This run uses the IHP SG13G2 PDK with a modified .lib file. The gates' delay, capacitance and power values were changed, so the results differ from those of the original IHP SG13G2. The other PDK files (.lef, .gds, wire RC) are unchanged.

==> config.mk <==
export PLATFORM = ihp-sg13g2
export DESIGN_NAME = lfu_word_pipe_flat
export DESIGN_NICKNAME = d
export VERILOG_FILES = /design/src/rtl/lfu_word_pipe_if.sv /design/src/rtl/lfu_word_pipe.sv /design/src/flat_wrapper.sv
export SDC_FILE = /design/constraint.sdc
export NUM_CORES = 1
export LEC_CHECK = 0
export BUFFER_PORTS_ARGS = -buffer_cell sg13g2_buf_4
export CORE_ASPECT_RATIO = 2
export CORE_UTILIZATION = 50
export CTS_BUF_LIST = sg13g2_buf_8
export DETAILED_ROUTE_END_ITERATION = 16
export LIB_FILES = /design/modified/sg13g2_stdcell_typ_1p20V_25C.lib
export MAX_ROUTING_LAYER = Metal4
export PLACE_DENSITY_LB_ADDON = 0.1
export SYNTH_ARGS = -nofsm -noshare
export SYNTH_HDL_FRONTEND = slang
export SYNTH_SLANG_ARGS = --single-unit
==> constraint.sdc <==
create_clock -name CLK -period 1.7 [get_ports CLK]
set_input_delay 0.085 -clock CLK [delete_from_list [all_inputs] [get_ports CLK]]
set_output_delay 0.085 -clock CLK [all_outputs]
set_load 0.01 [all_outputs]
==> src/rtl/lfu_word_pipe_if.sv <==
// Handshake bundle for the word-wide blitter logic function unit.
// The master side feeds source/destination words and accepts results; the slave side is the pipe.
interface lfu_word_pipe_if #(
  parameter int WIDTH = 8
);
  logic             IN_VALID;
  logic             IN_READY;
  logic [WIDTH-1:0] SRCD;
  logic [WIDTH-1:0] DSTD;
  logic [3:0]       LFUC;
  logic             CMPEN;
  logic [WIDTH-1:0] CMPD;
  logic             OUT_VALID;
  logic             OUT_READY;
  logic [WIDTH-1:0] DOUT;
  logic             INHIBIT;
  logic             ZERO;

  modport master (
    output IN_VALID, SRCD, DSTD, LFUC, CMPEN, CMPD, OUT_READY,
    input  IN_READY, OUT_VALID, DOUT, INHIBIT, ZERO
  );

  modport slave (
    input  IN_VALID, SRCD, DSTD, LFUC, CMPEN, CMPD, OUT_READY,
    output IN_READY, OUT_VALID, DOUT, INHIBIT, ZERO
  );
endinterface

==> src/rtl/lfu_word_pipe.sv <==
// Word-wide blitter LFU: per-bit minterm function of S and D, two-stage valid/ready pipe,
// optional compare-inhibit against a pattern, zero flag and a saturating write counter.
module lfu_cell (
  input  logic       s,
  input  logic       d,
  input  logic [3:0] f,
  output logic       r
);
  assign r = (~s & ~d & f[0]) | (~s & d & f[1]) | (s & ~d & f[2]) | (s & d & f[3]);
endmodule

module lfu_word_pipe #(
  parameter int WIDTH = 8,
  parameter int CNTW  = 16
) (
  input  logic            CLK,
  input  logic            RESET,
  lfu_word_pipe_if.slave  bus,
  input  logic            CLRCNT,
  output logic [CNTW-1:0] WCOUNT
);
  typedef struct packed {
    logic [WIDTH-1:0] r;
    logic             cmpen;
    logic [WIDTH-1:0] cmpd;
  } s1_t;

  typedef struct packed {
    logic [WIDTH-1:0] dout;
    logic             inhibit;
    logic             zero;
  } s2_t;

  logic [WIDTH-1:0] r0;
  s1_t              s1;
  s2_t              s2;
  logic [2:1]       vld_pipe;
  logic             adv2, in_ready, in_xfer, out_xfer;

  for (genvar i = 0; i < WIDTH; i++) begin : g_lane
    lfu_cell u_cell (
      .s (bus.SRCD[i]),
      .d (bus.DSTD[i]),
      .f (bus.LFUC),
      .r (r0[i])
    );
  end

  // Stage 2 frees up when it is empty or draining this cycle; stage 1 then follows.
  assign adv2     = vld_pipe[1] & (~vld_pipe[2] | bus.OUT_READY);
  assign in_ready = ~vld_pipe[1] | adv2;
  assign in_xfer  = bus.IN_VALID & in_ready;
  assign out_xfer = vld_pipe[2] & bus.OUT_READY;

  always_ff @(posedge CLK or posedge RESET) begin
    if (RESET) begin
      vld_pipe <= '0;
      s1       <= '0;
      s2       <= '0;
    end else begin
      if (in_xfer)
        s1 <= '{r: r0, cmpen: bus.CMPEN, cmpd: bus.CMPD};
      if (adv2)
        s2 <= '{dout: s1.r, inhibit: s1.cmpen & (s1.r == s1.cmpd), zero: (s1.r == '0)};
      vld_pipe[1] <= in_xfer | (vld_pipe[1] & ~adv2);
      vld_pipe[2] <= adv2 | (vld_pipe[2] & ~bus.OUT_READY);
    end
  end

  // Clear beats a same-cycle increment; count sticks at all-ones.
  always_ff @(posedge CLK or posedge RESET) begin
    if (RESET)
      WCOUNT <= '0;
    else if (CLRCNT)
      WCOUNT <= '0;
    else if (out_xfer & ~s2.inhibit & ~&WCOUNT)
      WCOUNT <= WCOUNT + 1'b1;
  end

  assign bus.IN_READY  = in_ready;
  assign bus.OUT_VALID = vld_pipe[2];
  assign bus.DOUT      = s2.dout;
  assign bus.INHIBIT   = s2.inhibit;
  assign bus.ZERO      = s2.zero;

  logic [2:0] inflight;
  always_ff @(posedge CLK or posedge RESET) begin
    if (RESET) inflight <= '0;
    else       inflight <= inflight + 3'(in_xfer) - 3'(out_xfer);
  end

  a_stall_stable: assert property (@(posedge CLK) disable iff (RESET)
    bus.OUT_VALID && !bus.OUT_READY |=>
      $stable(bus.DOUT) && $stable(bus.INHIBIT) && $stable(bus.ZERO) && bus.OUT_VALID);

  a_inflight: assert property (@(posedge CLK) disable iff (RESET)
    inflight <= 3'd2 && inflight == 3'(vld_pipe[1]) + 3'(vld_pipe[2]));
endmodule
==> src/flat_wrapper.sv <==
// flat-port wrapper written by rule: the top's interface ports become plain ports
module lfu_word_pipe_flat 
#(
  parameter int WIDTH = 8,
  parameter int CNTW  = 16
)
  (CLK, RESET, CLRCNT, WCOUNT, bus_IN_VALID, bus_SRCD, bus_DSTD, bus_LFUC, bus_CMPEN, bus_CMPD, bus_OUT_READY, bus_IN_READY, bus_OUT_VALID, bus_DOUT, bus_INHIBIT, bus_ZERO);
  lfu_word_pipe_if #(.WIDTH(WIDTH)) bus_i ();
  input  logic CLK;
  input  logic RESET;
  input  logic CLRCNT;
  output logic [CNTW-1:0] WCOUNT;
  input wire logic [$bits(bus_i.IN_VALID)-1:0] bus_IN_VALID;
  input wire logic [$bits(bus_i.SRCD)-1:0] bus_SRCD;
  input wire logic [$bits(bus_i.DSTD)-1:0] bus_DSTD;
  input wire logic [$bits(bus_i.LFUC)-1:0] bus_LFUC;
  input wire logic [$bits(bus_i.CMPEN)-1:0] bus_CMPEN;
  input wire logic [$bits(bus_i.CMPD)-1:0] bus_CMPD;
  input wire logic [$bits(bus_i.OUT_READY)-1:0] bus_OUT_READY;
  output wire logic [$bits(bus_i.IN_READY)-1:0] bus_IN_READY;
  output wire logic [$bits(bus_i.OUT_VALID)-1:0] bus_OUT_VALID;
  output wire logic [$bits(bus_i.DOUT)-1:0] bus_DOUT;
  output wire logic [$bits(bus_i.INHIBIT)-1:0] bus_INHIBIT;
  output wire logic [$bits(bus_i.ZERO)-1:0] bus_ZERO;
  assign bus_i.IN_VALID = bus_IN_VALID;
  assign bus_i.SRCD = bus_SRCD;
  assign bus_i.DSTD = bus_DSTD;
  assign bus_i.LFUC = bus_LFUC;
  assign bus_i.CMPEN = bus_CMPEN;
  assign bus_i.CMPD = bus_CMPD;
  assign bus_i.OUT_READY = bus_OUT_READY;
  assign bus_IN_READY = bus_i.IN_READY;
  assign bus_OUT_VALID = bus_i.OUT_VALID;
  assign bus_DOUT = bus_i.DOUT;
  assign bus_INHIBIT = bus_i.INHIBIT;
  assign bus_ZERO = bus_i.ZERO;
  lfu_word_pipe #(.WIDTH(WIDTH), .CNTW(CNTW)) u_core (.CLK(CLK), .RESET(RESET), .bus(bus_i), .CLRCNT(CLRCNT), .WCOUNT(WCOUNT));
endmodule
==> ihp-sg13g2_excerpts/config.mk <==
# Excerpt of ihp-sg13g2/config.mk
# The design's config.mk overrides what is set with ?=.
export DONT_USE_CELLS += \
sg13g2_lgcp_1 \
sg13g2_sighold \
sg13g2_slgcp_1 \
sg13g2_dfrbp_2
export IO_PLACER_V ?= Metal2
export IO_PLACER_H ?= Metal3
export MIN_ROUTING_LAYER    ?= Metal2
export MAX_ROUTING_LAYER    ?= Metal5
==> ihp-sg13g2_excerpts/tech.lef <==
# Excerpt of ihp-sg13g2/lef/sg13g2_tech.lef
LAYER Metal1
  TYPE ROUTING ;
  DIRECTION HORIZONTAL ;
  PITCH 0.42 ;
  WIDTH 0.16 ;
END Metal1
LAYER Metal2
  TYPE ROUTING ;
  DIRECTION VERTICAL ;
  PITCH 0.48 ;
  WIDTH 0.20 ;
END Metal2
LAYER Metal3
  TYPE ROUTING ;
  DIRECTION HORIZONTAL ;
  PITCH 0.42 ;
  WIDTH 0.20 ;
END Metal3
LAYER Metal4
  TYPE ROUTING ;
  DIRECTION VERTICAL ;
  PITCH 0.48 ;
  WIDTH 0.20 ;
END Metal4
LAYER Metal5
  TYPE ROUTING ;
  DIRECTION HORIZONTAL ;
  PITCH 0.42 ;
  WIDTH 0.20 ;
END Metal5
# Excerpt of ihp-sg13g2/lef/sg13g2_stdcell.lef
SITE CoreSite
  CLASS CORE ;
  SIZE 0.48 BY 3.78 ;
END CoreSite
==> ihp-sg13g2_excerpts/setRC.tcl <==
# Excerpt of ihp-sg13g2/setRC.tcl
# kohm/um and pF/um, for estimates until the routed wires are extracted.
set_layer_rc -layer Metal2 -resistance 2.53519E-03 -capacitance 1.69121E-04
set_layer_rc -layer Metal3 -resistance 1.54329E-03 -capacitance 1.82832E-04
set_layer_rc -layer Metal4 -resistance 6.31424E-04 -capacitance 1.66454E-04
set_layer_rc -layer Metal5 -resistance 6.84051E-04 -capacitance 8.57431E-05
set_wire_rc -signal -resistance 2.07259E-03 -capacitance 1.73072E-04
set_wire_rc -clock -resistance 2.48603E-03 -capacitance 1.44812E-04
==> ihp-sg13g2_excerpts/modified/cells.lib <==
/* modified .lib (not the original values) */
/* An excerpt, not the whole library; the values are the modified ones that the flow read. It holds,
   for a selection of cell families, the type with the most total area after synthesis (run 1). Some
   cells of the worst setup path after synthesis (run 1) are included. Some of that path's arcs have
   their delay table, with only the index points near the path's slews and loads. Where several
   tables fit an arc's edges, the slowest sets its delay; tables that set no delay on this path are
   left out. The other tables are samples, cut to their first index points. Other cells, attributes
   and tables are omitted. */
/* /design/modified/sg13g2_stdcell_typ_1p20V_25C.lib (modified) */
library (sg13g2_stdcell_typ_1p20V_25C) {
  delay_model : table_lookup;
  capacitive_load_unit (1,pf);
  leakage_power_unit : "1pW";
  time_unit : "1ns";
  voltage_unit : "1V";
  nom_voltage : 1.2;
  power_lut_template (POWER_7x7ds1) {
    variable_1 : input_transition_time;
    variable_2 : total_output_net_capacitance;
  }
  lu_table_template (TIMING_DELAY_7x7ds1) {
    variable_1 : input_net_transition;
    variable_2 : total_output_net_capacitance;
  }
  power_lut_template (passive_POWER_7x1ds1) {
    variable_1 : input_transition_time;
  }
  cell (sg13g2_a21oi_1) {
    area : 9.072;
    cell_leakage_power : 58.3833;
    pin (Y) {
      direction : "output";
      function : "!((A1*A2)+B1)";
      timing () {
        related_pin : "A1";
        timing_sense : negative_unate;
        timing_type : combinational;
        cell_rise (TIMING_DELAY_7x7ds1) {
          index_1 ("0.0186, 0.0966");
          index_2 ("0.001, 0.0234");
          values ( \
            "0.0839693, 0.319878", \
            "0.13004, 0.37798" \
          );
        }
      }
    }
    pin (A1) {
      direction : "input";
      capacitance : 0.00406879;
    }
    pin (A2) {
      direction : "input";
      capacitance : 0.00411681;
    }
    pin (B1) {
      direction : "input";
      capacitance : 0.00388569;
    }
  }
  cell (sg13g2_and4_1) {
    area : 14.5152;
    cell_leakage_power : 86.5881;
    pin (X) {
      direction : "output";
      function : "(A*B*C*D)";
      timing () {
        related_pin : "D";
        timing_sense : positive_unate;
        timing_type : combinational;
        cell_rise (TIMING_DELAY_7x7ds1) {
          index_1 ("0.174, 0.3294");
          index_2 ("0.001, 0.0234");
          values ( \
            "0.338665, 0.49036", \
            "0.395473, 0.552047" \
          );
        }
      }
    }
    pin (A) {
      direction : "input";
      capacitance : 0.00234607;
    }
    pin (B) {
      direction : "input";
      capacitance : 0.00247083;
    }
    pin (C) {
      direction : "input";
      capacitance : 0.00246628;
    }
    pin (D) {
      direction : "input";
      capacitance : 0.00247416;
    }
  }
  cell (sg13g2_buf_1) {
    area : 7.2576;
    cell_leakage_power : 67.2934;
    pin (X) {
      direction : "output";
      function : "A";
      timing () {
        related_pin : "A";
        timing_sense : positive_unate;
        timing_type : combinational;
        cell_rise (TIMING_DELAY_7x7ds1) {
          index_1 ("0.0186, 0.0966, 0.174");
          index_2 ("0.001, 0.0234, 0.039");
          values ( \
            "0.0864796, 0.200648, 0.27647", \
            "0.144375, 0.259657, 0.335602", \
            "0.180591, 0.297155, 0.372957" \
          );
        }
      }
    }
    pin (A) {
      direction : "input";
      capacitance : 0.00226339;
    }
  }
  cell (sg13g2_dfrbpq_1) {
    area : 48.9888;
    cell_leakage_power : 224.627;
    pin (Q) {
      direction : "output";
      function : "IQ";
      timing () {
        related_pin : "CLK";
        timing_sense : non_unate;
        timing_type : rising_edge;
        cell_rise (TIMING_DELAY_7x7ds1) {
          index_1 ("0.0186, 0.0966");
          index_2 ("0.0234, 0.039");
          values ( \
            "0.325687, 0.389362", \
            "0.381762, 0.445607" \
          );
        }
      }
    }
    pin (CLK) {
      direction : "input";
      capacitance : 0.00351749;
      internal_power () {
        rise_power (passive_POWER_7x1ds1) {
          index_1 ("0.0186, 0.0966, 0.174");
          values ( \
            "0.0203261, 0.0196153, 0.0196639" \
          );
        }
      }
    }
    pin (D) {
      direction : "input";
      capacitance : 0.00180292;
    }
    pin (RESET_B) {
      direction : "input";
      capacitance : 0.00646006;
    }
    ff (IQ,IQN) {
      clear : "RESET_B'";
      clocked_on : "CLK";
      next_state : "D";
    }
  }
  cell (sg13g2_inv_1) {
    area : 5.4432;
    cell_leakage_power : 25.8313;
    pin (Y) {
      direction : "output";
      function : "!(A)";
      timing () {
        related_pin : "A";
        timing_sense : negative_unate;
        timing_type : combinational;
        cell_rise (TIMING_DELAY_7x7ds1) {
          index_1 ("0.0186, 0.0966");
          index_2 ("0.001, 0.0234");
          values ( \
            "0.0236494, 0.0976314", \
            "0.0458084, 0.146486" \
          );
        }
      }
    }
    pin (A) {
      direction : "input";
      capacitance : 0.00418648;
    }
  }
  cell (sg13g2_mux2_1) {
    area : 18.144;
    cell_leakage_power : 169.974;
    pin (X) {
      direction : "output";
      function : "(!S*A0)+(S*A1)";
      timing () {
        related_pin : "S";
        timing_sense : negative_unate;
        timing_type : combinational;
        when : "(A0 * !A1)";
        cell_fall (TIMING_DELAY_7x7ds1) {
          index_1 ("0.0966, 0.174");
          index_2 ("0.001, 0.0234, 0.039");
          values ( \
            "0.228749, 0.316536, 0.364747", \
            "0.257044, 0.344673, 0.393083" \
          );
        }
      }
      internal_power () {
        related_pin : "S";
        rise_power (POWER_7x7ds1) {
          index_1 ("0.0186, 0.0966");
          index_2 ("0.001, 0.0234, 0.039");
          values ( \
            "0.0178812, 0.018631, 0.0186852", \
            "0.0177013, 0.0184131, 0.0185281" \
          );
        }
      }
    }
    pin (A0) {
      direction : "input";
      capacitance : 0.00358691;
    }
    pin (A1) {
      direction : "input";
      capacitance : 0.00372115;
    }
    pin (S) {
      direction : "input";
      capacitance : 0.0065149;
    }
  }
  cell (sg13g2_nand3_1) {
    area : 9.072;
    cell_leakage_power : 60.1575;
    pin (Y) {
      direction : "output";
      function : "!(A*B*C)";
    }
    pin (A) {
      direction : "input";
      capacitance : 0.0037437;
    }
    pin (B) {
      direction : "input";
      capacitance : 0.00391234;
    }
    pin (C) {
      direction : "input";
      capacitance : 0.00387292;
    }
  }
  cell (sg13g2_nand4_1) {
    area : 10.8864;
    pin (Y) {
      direction : "output";
      function : "!(A*B*C*D)";
      timing () {
        related_pin : "D";
        timing_sense : negative_unate;
        timing_type : combinational;
        cell_fall (TIMING_DELAY_7x7ds1) {
          index_1 ("0.174, 0.3294, 0.6408");
          index_2 ("0.001, 0.0234");
          values ( \
            "0.158125, 0.391795", \
            "0.190612, 0.442519", \
            "0.234542, 0.527971" \
          );
        }
      }
    }
    pin (A) {
      direction : "input";
      capacitance : 0.00373234;
    }
    pin (B) {
      direction : "input";
      capacitance : 0.00391344;
    }
    pin (C) {
      direction : "input";
      capacitance : 0.00393779;
    }
    pin (D) {
      direction : "input";
      capacitance : 0.00389914;
    }
  }
  cell (sg13g2_nor2_1) {
    area : 7.2576;
    cell_leakage_power : 44.7787;
    pin (Y) {
      direction : "output";
      function : "!(A+B)";
    }
    pin (A) {
      direction : "input";
      capacitance : 0.00301027;
    }
    pin (B) {
      direction : "input";
      capacitance : 0.00288987;
    }
  }
  cell (sg13g2_nor4_2) {
    area : 21.7728;
    pin (Y) {
      direction : "output";
      function : "!(A+B+C+D)";
      timing () {
        related_pin : "C";
        timing_sense : negative_unate;
        timing_type : combinational;
        cell_rise (TIMING_DELAY_7x7ds1) {
          index_1 ("0.0966, 0.174, 0.3294");
          index_2 ("0.001, 0.0468");
          values ( \
            "0.124378, 0.424039", \
            "0.141566, 0.45027", \
            "0.16622, 0.503421" \
          );
        }
      }
    }
    pin (A) {
      direction : "input";
      capacitance : 0.00570129;
    }
    pin (B) {
      direction : "input";
      capacitance : 0.00565999;
    }
    pin (C) {
      direction : "input";
      capacitance : 0.00561534;
    }
    pin (D) {
      direction : "input";
      capacitance : 0.00547863;
    }
  }
  cell (sg13g2_o21ai_1) {
    area : 9.072;
    cell_leakage_power : 68.3856;
    pin (Y) {
      direction : "output";
      function : "!((A1+A2)*B1)";
      timing () {
        related_pin : "A1";
        timing_sense : negative_unate;
        timing_type : combinational;
        cell_rise (TIMING_DELAY_7x7ds1) {
          index_1 ("0.0186, 0.0966, 0.174");
          index_2 ("0.001, 0.0234");
          values ( \
            "0.0641678, 0.214682", \
            "0.0915344, 0.245791", \
            "0.109329, 0.272414" \
          );
        }
      }
    }
    pin (A1) {
      direction : "input";
      capacitance : 0.00333783;
    }
    pin (A2) {
      direction : "input";
      capacitance : 0.00330719;
    }
    pin (B1) {
      direction : "input";
      capacitance : 0.00317753;
    }
  }
  cell (sg13g2_or4_1) {
    area : 14.5152;
    cell_leakage_power : 79.4298;
    pin (X) {
      direction : "output";
      function : "(A+B+C+D)";
      timing () {
        related_pin : "A";
        timing_sense : positive_unate;
        timing_type : combinational;
        cell_rise (TIMING_DELAY_7x7ds1) {
          index_1 ("0.0186, 0.0966");
          index_2 ("0.001, 0.0234");
          values ( \
            "0.064848, 0.131703", \
            "0.106205, 0.172913" \
          );
        }
      }
    }
    pin (A) {
      direction : "input";
      capacitance : 0.00333833;
    }
    pin (B) {
      direction : "input";
      capacitance : 0.00322132;
    }
    pin (C) {
      direction : "input";
      capacitance : 0.00317906;
    }
    pin (D) {
      direction : "input";
      capacitance : 0.00307315;
    }
  }
  cell (sg13g2_xor2_1) {
    area : 14.5152;
    cell_leakage_power : 96.1048;
    pin (X) {
      direction : "output";
      function : "(A^B)";
      timing () {
        related_pin : "A";
        timing_sense : non_unate;
        timing_type : combinational;
        cell_rise (TIMING_DELAY_7x7ds1) {
          index_1 ("0.0186, 0.0966, 0.174");
          index_2 ("0.001, 0.0234, 0.039");
          values ( \
            "0.0593135, 0.192574, 0.283843", \
            "0.088213, 0.226005, 0.317571", \
            "0.105899, 0.254146, 0.346479" \
          );
        }
      }
      internal_power () {
        related_pin : "B";
        rise_power (POWER_7x7ds1) {
          index_1 ("0.0186, 0.0966, 0.174");
          index_2 ("0.001, 0.0234");
          values ( \
            "0.00905429, 0.00852078", \
            "0.00816635, 0.00809562", \
            "0.00796803, 0.00799501" \
          );
        }
      }
    }
    pin (A) {
      direction : "input";
      capacitance : 0.00815828;
    }
    pin (B) {
      direction : "input";
      capacitance : 0.00729257;
    }
  }
}
Results with the modified .lib:
**Use of the excerpt's cells after synthesis (run 1)**

Instances and area:

| library cell | number | total area (um^2) |
|---|---|---|
| dfrbpq_1 | 45 | 2204.5 |
| mux2_1 | 27 | 489.9 |
| xor2_1 | 7 | 101.6 |
| a21oi_1 | 11 | 99.8 |
| o21ai_1 | 10 | 90.7 |
| nand3_1 | 7 | 63.5 |
| nor2_1 | 8 | 58.1 |
| or4_1 | 4 | 58.1 |
| nand4_1 | 5 | 54.4 |
| buf_1 | 7 | 50.8 |
| inv_1 | 9 | 49.0 |
| and4_1 | 2 | 29.0 |
| nor4_2 | 1 | 21.8 |
| other types (18) | 50 | 751.2 |
| total | 193 | 4122.3 |

**Cell delays on the worst setup path before layout (run 1)**

OpenSTA, ideal clock, no wires.

- Path kind: reg2reg
- Clock arrival at the launching flip-flop: 0.0000 ns

Arc by arc:

| library cell | pins | transitions | input transition (ns) | fanout | output load (pF) | arc delay (ns) | arrival at the output (ns) |
|---|---|---|---|---|---|---|---|
| dfrbpq_1 | CLK->Q | rise->rise | 0.0000 | 7 | 0.0330 | 0.3514 | 0.3514 |
| nand4_1 | D->Y | rise->fall | 0.2080 | 4 | 0.0171 | 0.3361 | 0.6876 |
| nor4_2 | C->Y | fall->rise | 0.2837 | 4 | 0.0122 | 0.2394 | 0.9269 |
| and4_1 | D->X | rise->rise | 0.2040 | 2 | 0.0095 | 0.4077 | 1.3346 |
| mux2_1 | S->X | rise->fall | 0.1200 | 1 | 0.0018 | 0.2405 | 1.5751 |

- Data arrival time: 1.5751 ns
- Required time: 1.5144 ns
- Path slack: -0.0607 ns

Results with the modified .lib:
==> impl_metrics.py, run 1 <==
metrics = {
    "placement": {
        "dp_cells": 285,
        "pre_cts_slack_ns": -0.0217,
        "placed_cell_area_sq_mm": 0.00529,
        "hpwl_microns": 6880,
        "finalWeightedCongestion": 0.662,
        "io_buffer_count": 61,
    },
    "logic_synthesis": {
        "ys_seq_area_frac": 0.535,
        "synth_top_area_cell": "dfrbpq_1",
        "synth_flop_cell": "dfrbpq_1",
        "netlist_area_sq_mm": 0.00412,
        "synthTopCellsByCount": "dfrbpq_1 (45), mux2_1 (27), a21oi_1 (11), o21ai_1 (10), inv_1 (9)",
        "syn_inst": 193,
        "yosysMostFrequentCell": "dfrbpq_1",
        "synth_warnings": 1,
        "synth_top_area_frac": 0.535,
        "synthTopCellsByArea": "dfrbpq_1 (53%), mux2_1 (12%), mux4_1 (7.4%)",
        "syn_avg_cell_area_sq_um": 21.4,
        "synth.net_count": 227,
        "synth.distinct_cells": 31,
        "ys_seq_elements": 45,
    },
    "hold_path": {
        "holdCritPathClass": "primary input to register",
        "whs_endpoint": "u_core.s1[4]",
        "worstHoldStart": "bus_CMPD[4]",
        "whs_path_depth": 2,
    },
    "sta": {
        "fin_crit_sh": 1.04,
        "maxSlewViolCount": 0,
        "setup_viol": 4,
        "slew_headroom": 0.842,
        "period_needed_ns": 1.76,
        "fin_worst_skew_ns": 0.00409,
        "fin_hold_ws_ns": 0.0330,
        "drv_fanout": 0,
        "postLayoutSetupSlackWorst_ns": -0.0632,
        "rsz0062_at_grt": "yes",
        "fmax_mhz": 567,
        "timing_worst_slew_pin_value_ns": 0.395,
        "finalHoldViolations": 0,
    },
    "die": {
        "taps": 0,
        "fp.dieH_microns": 163,
        "start_util": 0.518,
        "io_pins": 62,
        "core_sq_mm": 0.00796,
        "die_w_microns": 99.2,
        "die-area_sq_mm": 0.0162,
        "rows": 33,
    },
    "critical_path": {
        "timing.critical_path.to_type": "register",
        "r2r_start": "u_core.WCOUNT[9]",
        "cp.required_ns": 1.83,
        "rr_worst_depth": 6,
        "cp-start-kind": "register",
        "worstSetupPathType": "register to register",
        "arrival_ns": 1.90,
        "critical_path.top_delay_family": "simple AND/OR/NAND/NOR gates",
        "cpPeakStageDelay_ns": 0.28,
        "slowest_stage": "dfrbpq_1",
        "worst-path-buf-inv": 2,
        "timing.rr.end": "u_core.WCOUNT[3]",
        "path_cells": "nand4_1 > buf_2 > nor3_2 > buf_1 > nand3_1 > a21oi_1",
        "r2r_slack_ns": -0.06,
        "cp_max_fo": 6,
    },
    "layout": {
        "nets": 337,
        "nFillCells": 367,
        "ff_latch_area_sq_mm": 0.00221,
        "multi_input_area_sq_mm": 0.00181,
        "diodes": 0,
        "layout.cells.non_filler": 308,
        "area_delta_synth_final_pct": 38.0,
        "final_area_sq_mm": 0.00569,
        "drive_gt1_frac": 0.312,
    },
    "grt": {
        "overflow": 0,
        "antenna_found_initial": 0,
        "grt_pass1_vias": 1870,
        "grt_usage": 0.106,
        "grt_max_degree": 9,
        "grt_pass1_wl_microns": 13000,
    },
    "clocking": {
        "clockBufferDepth": 2,
        "clockRootBuffer": "buf_8",
        "clock_sinks": 45,
        "clkTransAtPathRegs_ns": 0.06,
        "h-tree-depth": 3,
        "cts_inserted_buffers": 9,
        "cts_tree": "done",
        "clock_latency_ns": 0.34,
    },
    "detailed_routing": {
        "drtAntennaViolNets": 0,
        "via_per_inst": 5.96,
        "routedWlPerCell_microns": 27.6,
        "num_vias": 1837,
        "wirelength_microns": 8500,
        "drc": 0,
        "drt_iter0_drc": 78,
        "drtPass1Iterations": 4,
    },
    "pwr": {
        "vdd_drop_max_v": 0.00932,
        "p_leak_nw": 91.5,
        "p_per_area_mw_per_mm2": 740,
        "totalPowerFinal_mw": 4.21,
    },
    "run_status": {
        "violations": "negative setup slack",
        "status": "finished, violations left",
    },
    "job": {
        "cap_violations": 0,
    },
}
cells in the final DEF, fill, tap and decap left out, types with 4 or more instances in the layout:
cell type  netlist  final
mux2_1          27     27
nand4_1          5      5
or3_1            4      4
nor2_1           8      6
xor2_1           7      7
nand2_1          7      7
or4_1            4      4
buf_8            1     16
a21oi_1         11      9
o21ai_1         10     10
buf_2            2      6
nand3_1          7      7
nor3_1           6      5
buf_4            0     61
inv_1            9     16
mux4_1           8      8
nand2b_1         4      4
buf_1            7     34
dfrbpq_1        45     42
kinds of logic (layout without fill, tap and decap cells):
kind of cell | count (synthesis) | count (layout) | share of synthesized area
compound gates | 23 | 23 | 0.0533
buf+inv | 19 | 134 | 0.0343
mux | 35 | 35 | 0.193
xor+xnor | 8 | 8 | 0.0282
flops | 45 | 45 | 0.535
simple gates | 63 | 63 | 0.157
final cells by class:
cell class              count  area share
clock buffers               9      0.0373
clock inverters             7     0.00670
multi-input cells         129       0.319
inverters                   9     0.00861
flip-flops and latches     45       0.388
repair buffers            109       0.240
worst reg2reg max path: cells and delay by family, from the launching register on:
family | cells | stage delay, ns
AO/OA/AOI/OAI | 1 | 0.19
flip-flops | 1 | 0.28
buffers and inverters | 2 | 0.50
AND/OR/NAND/NOR | 3 | 0.59
power by group:
group          total [mW]  internal (mW)  switching (mW)
Combinational       0.490          0.348           0.141
Sequential           2.98           2.90          0.0785
Clock               0.739          0.431           0.308
worst max-delay path by stage:
stage	startpoint	cells past startpoint	slack (ns)	endpoint
after floorplan	u_core.vld_pipe[2]	4	0.007	u_core.s1[13]
after global placement	u_core.vld_pipe[2]	5	0.02	u_core.WCOUNT[10]
after detailed placement	u_core.WCOUNT[10]	4	-0.02	u_core.WCOUNT[14]
after CTS	u_core.vld_pipe[2]	5	-0.04	u_core.WCOUNT[10]
after global routing	u_core.WCOUNT[9]	6	-0.17	u_core.WCOUNT[3]
final	u_core.WCOUNT[9]	6	-0.06	u_core.WCOUNT[3]
repair_timing:
item | in CTS | in global routing
endpoints found under the hold margin | 1 | 0
cloned | 0 | 0
resized for setup | 1 | 14
pin swaps | 0 | 8
setup endpoints to repair | 2 | 18
hold buffers | 1 | 0
setup buffers | 0 | 6
sequential cells by signal (all words and copies together) (netlist names):
| register | flops |
|---|---|
| u_core.bus.ZERO | 1 |
| u_core.s1 | 17 |
| u_core.WCOUNT | 16 |
| u_core.bus.DOUT | 8 |
| u_core.bus.INHIBIT | 1 |
| u_core.vld_pipe | 2 |
routing by layer:
metal	vias to the layer above	wire length [microns]	global-route usage
Metal2	797	5160	0.226
Metal1	976	-	-
Metal3	64	2790	0.0885
Metal5	-	0	-
Metal4	0	546	0.0101
stage by stage:
step,TNS (ns),util
6_report,-0.157,0.715
3_3_place_gp,0,0.665
2_1_floorplan,0,-
5_1_grt,-0.946,0.715
3_5_place_dp,-0.0431,0.665
4_1_cts,-0.0695,0.699
(Power assumes the default switching activity.)
==> run 2: changes to the inputs <==
PLACE_DENSITY = 0.85   (was not set)
PLACE_DENSITY_LB_ADDON = not set   (was 0.1)
Results with the modified .lib:
==> impl_metrics.py, run 2 (same netlist as run 1, synthesis figures left out) <==
metrics = {
    "critical_path": {
        "path_cells": "nand4_1 > buf_1 > nor4_2 > and4_1 > mux2_1",
        "cp-start-kind": "register",
        "rr_worst_depth": 5,
        "r2r_start": "u_core.WCOUNT[9]",
        "cp.required_ns": 1.87,
        "r2r_slack_ns": -0.09,
        "slowest_stage": "and4_1",
        "cp_max_fo": 3,
        "timing.critical_path.to_type": "register",
        "cpPeakStageDelay_ns": 0.44,
        "worstSetupPathType": "register to register",
        "arrival_ns": 1.96,
        "timing.rr.end": "u_core.WCOUNT[13]",
    },
    "sta": {
        "period_needed_ns": 1.79,
        "maxSlewViolCount": 0,
        "fin_worst_skew_ns": 0.00628,
        "fin_crit_sh": 1.05,
        "finalHoldViolations": 0,
        "postLayoutSetupSlackWorst_ns": -0.0909,
        "drv_fanout": 0,
        "final.setup.tns_ns": -0.593,
        "fmax_mhz": 558,
        "timing_worst_slew_pin_value_ns": 0.445,
        "setup_viol": 11,
        "slew_headroom": 0.823,
        "rsz0062_at_grt": "yes",
    },
    "die": {
        "core_sq_mm": 0.00796,
        "taps": 0,
        "die-area_sq_mm": 0.0162,
        "die_w_microns": 99.2,
        "start_util": 0.518,
        "rows": 33,
        "fp.dieH_microns": 163,
        "io_pins": 62,
    },
    "pwr": {
        "p_switching_uw": 522,
        "p_int_mw": 3.68,
        "p_clk_frac": 0.175,
        "p_per_area_mw_per_mm2": 741,
        "p_seq_frac": 0.710,
        "p_comb_frac": 0.114,
        "p_leak_nw": 92.9,
        "vdd_drop_max_v": 0.0120,
        "switching_share": 0.124,
    },
    "placement": {
        "io_buffer_count": 61,
        "finalWeightedCongestion": 0.656,
        "hpwl_microns": 6680,
        "pre_cts_slack_ns": -0.0558,
        "dp_cells": 286,
    },
    "layout": {
        "ff_latch_area_sq_mm": 0.00221,
        "area_delta_synth_final_pct": 37.5,
        "layout.cells.non_filler": 314,
        "drive_gt1_frac": 0.274,
        "top_register": "u_core.s1",
        "multi_input_area_sq_mm": 0.00179,
        "nFillCells": 355,
        "final_common_cell": "buf_4",
        "layout_common_cells": "buf_4 (61), buf_1 (45), dfrbpq_1 (43)",
        "largest_reg_flops": 17,
        "nets": 343,
        "diodes": 0,
    },
    "clocking": {
        "h-tree-depth": 3,
        "clockRootBuffer": "buf_8",
        "clkTransAtPathRegs_ns": 0.06,
        "clock_sinks": 45,
        "cts_tree": "done",
        "clock_latency_ns": 0.34,
        "cts_inserted_buffers": 9,
        "clockBufferDepth": 2,
    },
    "grt": {
        "antenna_found_initial": 0,
        "grt_pass1_wl_microns": 12800,
        "grt_usage": 0.104,
        "overflow": 0,
        "grt_max_degree": 9,
        "grt_pass1_vias": 1874,
    },
    "hold_path": {
        "whs_endpoint": "u_core.WCOUNT[11]",
        "holdCritPathClass": "primary input to register",
        "whs_path_depth": 2,
        "worstHoldStart": "CLRCNT",
    },
    "run_status": {
        "violations": "negative setup slack",
        "status": "finished, violations left",
    },
    "detailed_routing": {
        "drtAntennaViolNets": 0,
        "drt_iter0_drc": 95,
        "num_vias": 1802,
        "drtPass1Iterations": 4,
        "drc": 0,
        "routedWlPerCell_microns": 26.2,
        "via_per_inst": 5.74,
        "wirelength_microns": 8210,
    },
    "job": {
        "cap_violations": 0,
    },
}
## run 2: changes by cell type in the layout (fill, tap and decap cells not counted), sizes merged
cell / change
buf: +6
## run 2: power groups by stage
stage	sequential (mW)	clock [mW]	combinational [mW]
2_1_floorplan	3.02	0	0.281
3_3_place_gp	3.03	0	0.472
3_5_place_dp	3.03	0	0.480
4_1_cts	2.99	0.748	0.485
5_1_grt	2.99	0.794	0.510
6_report	2.98	0.737	0.480
## run 2: final cells by class
cell class,count,area share
inverter,9,0.00864
multi-input combinational,129,0.315
clock buffer,9,0.0375
sequential,45,0.390
clock inverter,7,0.00672
timing repair buffer,115,0.242
## run 2: worst max path at each step
stage	start	endpoint	slack, ns	cells past startpoint
floorplan	u_core.vld_pipe[2]	u_core.s1[13]	0.007	4
global placement	u_core.bus.INHIBIT	u_core.WCOUNT[10]	-0.06	5
detailed placement	u_core.vld_pipe[2]	u_core.WCOUNT[10]	-0.06	5
CTS	u_core.WCOUNT[6]	u_core.WCOUNT[13]	-0.12	5
global route	u_core.WCOUNT[6]	u_core.WCOUNT[7]	-0.17	6
finish	u_core.WCOUNT[9]	u_core.WCOUNT[13]	-0.09	5
## run 2: layer usage
layer | track usage | share of wire | wire length, microns
Metal4 | 0.00623 | 0.062 | 508
Metal5 | - | 0 | 0
Metal2 | 0.218 | 0.59 | 4810
Metal3 | 0.0927 | 0.35 | 2900
## run 2: timing repair
| item | 4_1_cts | 5_1_grt |
|---|---|---|
| setup buffers | 7 | 4 |
| gates resized for setup | 1 | 3 |
| hold endpoints to repair | 1 | 0 |
| hold buffers | 1 | 0 |
| endpoints found under the setup margin | 8 | 14 |
| pin swaps | 5 | 5 |
| cloned | 0 | 0 |
## run 2: stage by stage
step / util / power (mW) / hold WS, ns / cell area [sq um]
finish: 0.712 / 4.20 / 0.0320 / 5670
floorplan: - / 3.30 / 0.221 / 4130
CTS: 0.707 / 4.22 / 0.0145 / 5630
global route: 0.712 / 4.30 / 0.0120 / 5670
global placement: 0.665 / 3.50 / 0.352 / 5290
detailed placement: 0.665 / 3.51 / 0.353 / 5290
## run 2: worst max-delay path: cells and delay by family, from the launching register on
| family | cells | cell delay (ns) |
|---|---|---|
| DFF | 1 | 0.28 |
| muxes | 1 | 0.26 |
| buffers and inverters | 1 | 0.24 |
| and+or+nand+nor | 3 | 0.84 |
==> run 3: changes to the inputs <==
CORE_UTILIZATION = 48   (was 50)
CTS_BUF_LIST = sg13g2_buf_16   (was sg13g2_buf_8)
PLACE_DENSITY = 0.82   (was 0.85)
Results with the modified .lib:
==> impl_metrics.py, run 3 (same netlist as run 1, synthesis figures left out) <==
metrics = {
    "run_status": {
        "status": "finished, violations left",
        "violations": "negative setup slack",
    },
    "pwr": {
        "p_int_mw": 4.11,
        "totalPowerFinal_mw": 4.71,
        "switching_share": 0.127,
        "vdd_drop_max_v": 0.00744,
        "p_per_area_mw_per_mm2": 778,
        "p_leak_nw": 100,
        "p_comb_frac": 0.107,
        "p_switching_uw": 599,
        "p_clk_frac": 0.257,
        "p_seq_frac": 0.636,
    },
    "sta": {
        "fin_worst_skew_ns": 0.00509,
        "fmax_mhz": 559,
        "maxSlewViolCount": 0,
        "timing_worst_slew_pin_value_ns": 0.456,
        "fin_hold_ws_ns": 0.0281,
        "fin_crit_sh": 1.05,
        "finalHoldViolations": 0,
        "final.setup.tns_ns": -0.553,
        "setup_viol": 10,
        "period_needed_ns": 1.79,
        "drv_fanout": 0,
        "rsz0062_at_grt": "yes",
        "slew_headroom": 0.818,
        "postLayoutSetupSlackWorst_ns": -0.0904,
    },
    "clocking": {
        "clock_latency_ns": 0.31,
        "clkTransAtPathRegs_ns": 0.05,
        "clockBufferDepth": 2,
        "cts_inserted_buffers": 9,
        "cts_tree": "done",
        "h-tree-depth": 3,
        "clock_sinks": 45,
        "clockRootBuffer": "buf_16",
        "hold_buffers": 0,
    },
    "layout": {
        "nFillCells": 343,
        "layout_common_cells": "buf_4 (60), dfrbpq_1 (40), buf_1 (39)",
        "layout.cells.non_filler": 318,
        "final_area_sq_mm": 0.00605,
        "area_delta_synth_final_pct": 46.8,
        "diodes": 0,
        "largest_reg_flops": 17,
        "final_common_cell": "buf_4",
        "drive_gt1_frac": 0.336,
        "utilization": 0.727,
        "top_register": "u_core.s1",
        "nets": 347,
    },
    "critical_path": {
        "cpPeakStageDelay_ns": 0.43,
        "r2r_start": "u_core.bus.INHIBIT",
        "cp-start-kind": "register",
        "rr_worst_depth": 5,
        "path_cells": "nand3b_1 > buf_2 > nor4_2 > and4_1 > mux2_1",
        "r2r_slack_ns": -0.09,
        "critical_path.top_delay_family": "simple AND/OR/NAND/NOR gates",
        "worstSetupPathType": "register to register",
        "timing.critical_path.to_type": "register",
        "arrival_ns": 1.93,
        "timing.rr.end": "u_core.WCOUNT[13]",
        "cp.required_ns": 1.84,
        "worst-path-buf-inv": 1,
        "slowest_stage": "and4_1",
        "cp_max_fo": 3,
    },
    "die": {
        "fp.dieH_microns": 166,
        "die-area_sq_mm": 0.0167,
        "start_util": 0.495,
        "io_pins": 62,
        "taps": 0,
        "die_w_microns": 101,
        "rows": 34,
        "core_sq_mm": 0.00833,
    },
    "grt": {
        "antenna_found_initial": 0,
        "grt_usage": 0.105,
        "grt_pass1_vias": 1865,
        "grt_max_degree": 9,
        "overflow": 0,
        "grt_pass1_wl_microns": 13500,
    },
    "job": {
        "cap_violations": 0,
    },
    "detailed_routing": {
        "drc": 0,
        "drtPass1Iterations": 4,
        "wirelength_microns": 9160,
        "routedWlPerCell_microns": 28.8,
        "drtAntennaViolNets": 0,
        "metal2_length_microns": 5750,
        "num_vias": 1890,
        "drt_iter0_drc": 126,
        "highest_layer": "Metal4",
        "via_per_inst": 5.94,
        "routed-wl-metal3_microns": 3050,
        "routed-wl-metal4_microns": 356,
    },
    "placement": {
        "io_buffer_count": 61,
        "placed_cell_area_sq_mm": 0.00536,
        "pre_cts_slack_ns": -0.0498,
        "hpwl_microns": 6830,
        "dp_cells": 286,
        "finalWeightedCongestion": 0.662,
    },
    "hold_path": {
        "whs_path_depth": 2,
        "worstHoldStart": "bus_IN_VALID",
        "whs_endpoint": "u_core.vld_pipe[1]",
        "holdCritPathClass": "primary input to register",
    },
}
## run 3: cell types whose count changed in the layout (fill, tap and decap cells not counted), sizes merged
cell	delta
buf	+5
dlygate4sd3	-1
## run 3: worst register-to-register path: stages (launching register included)
cell,delay [ns]
dfrbpq_1,0.27
nand3b_1,0.25
buf_2,0.26
nor4_2,0.14
and4_1,0.43
mux2_1,0.26
## run 3: power groups by stage
| stage | clock [mW] | combinational, mW | sequential [mW] |
|---|---|---|---|
| final | 1.21 | 0.502 | 2.99 |
| after global routing | 1.26 | 0.530 | 3.01 |
| after detailed placement | 0 | 0.492 | 3.03 |
| after floorplan | 0 | 0.281 | 3.02 |
| after CTS | 1.22 | 0.500 | 2.99 |
| after global placement | 0 | 0.484 | 3.03 |
## run 3: cell type report
type / instances / area (sq um) / area share
flip-flops and latches: 45 / 2210 / 0.366
multi-input cells: 129 / 1830 / 0.303
repair buffers: 119 / 1510 / 0.249
clock buffers: 9 / 408 / 0.0675
inverters: 9 / 49.0 / 0.00810
clock inverters: 7 / 38.1 / 0.00630
## run 3: worst max path at each step
stage / from / end / cells after the start
after detailed placement: u_core.bus.INHIBIT / u_core.WCOUNT[1] / 5
after CTS: u_core.WCOUNT[9] / u_core.WCOUNT[2] / 5
after global routing: u_core.WCOUNT[8] / u_core.WCOUNT[2] / 5
final: u_core.bus.INHIBIT / u_core.WCOUNT[13] / 5
after global placement: u_core.bus.INHIBIT / u_core.WCOUNT[1] / 5
after floorplan: u_core.vld_pipe[2] / u_core.s1[13] / 4
## run 3: metal layers
metal	track usage	up-vias
Metal3	0.0910	61
Metal1	-	1003
Metal2	0.223	826
Metal4	0.00275	0
Metal5	-	-
## run 3: repair_timing
| action | 4_1_cts | 5_1_grt |
|---|---|---|
| resized for setup | 2 | 21 |
| pin swaps | 4 | 13 |
| setup endpoints to repair | 7 | 12 |
| setup buffers | 5 | 11 |
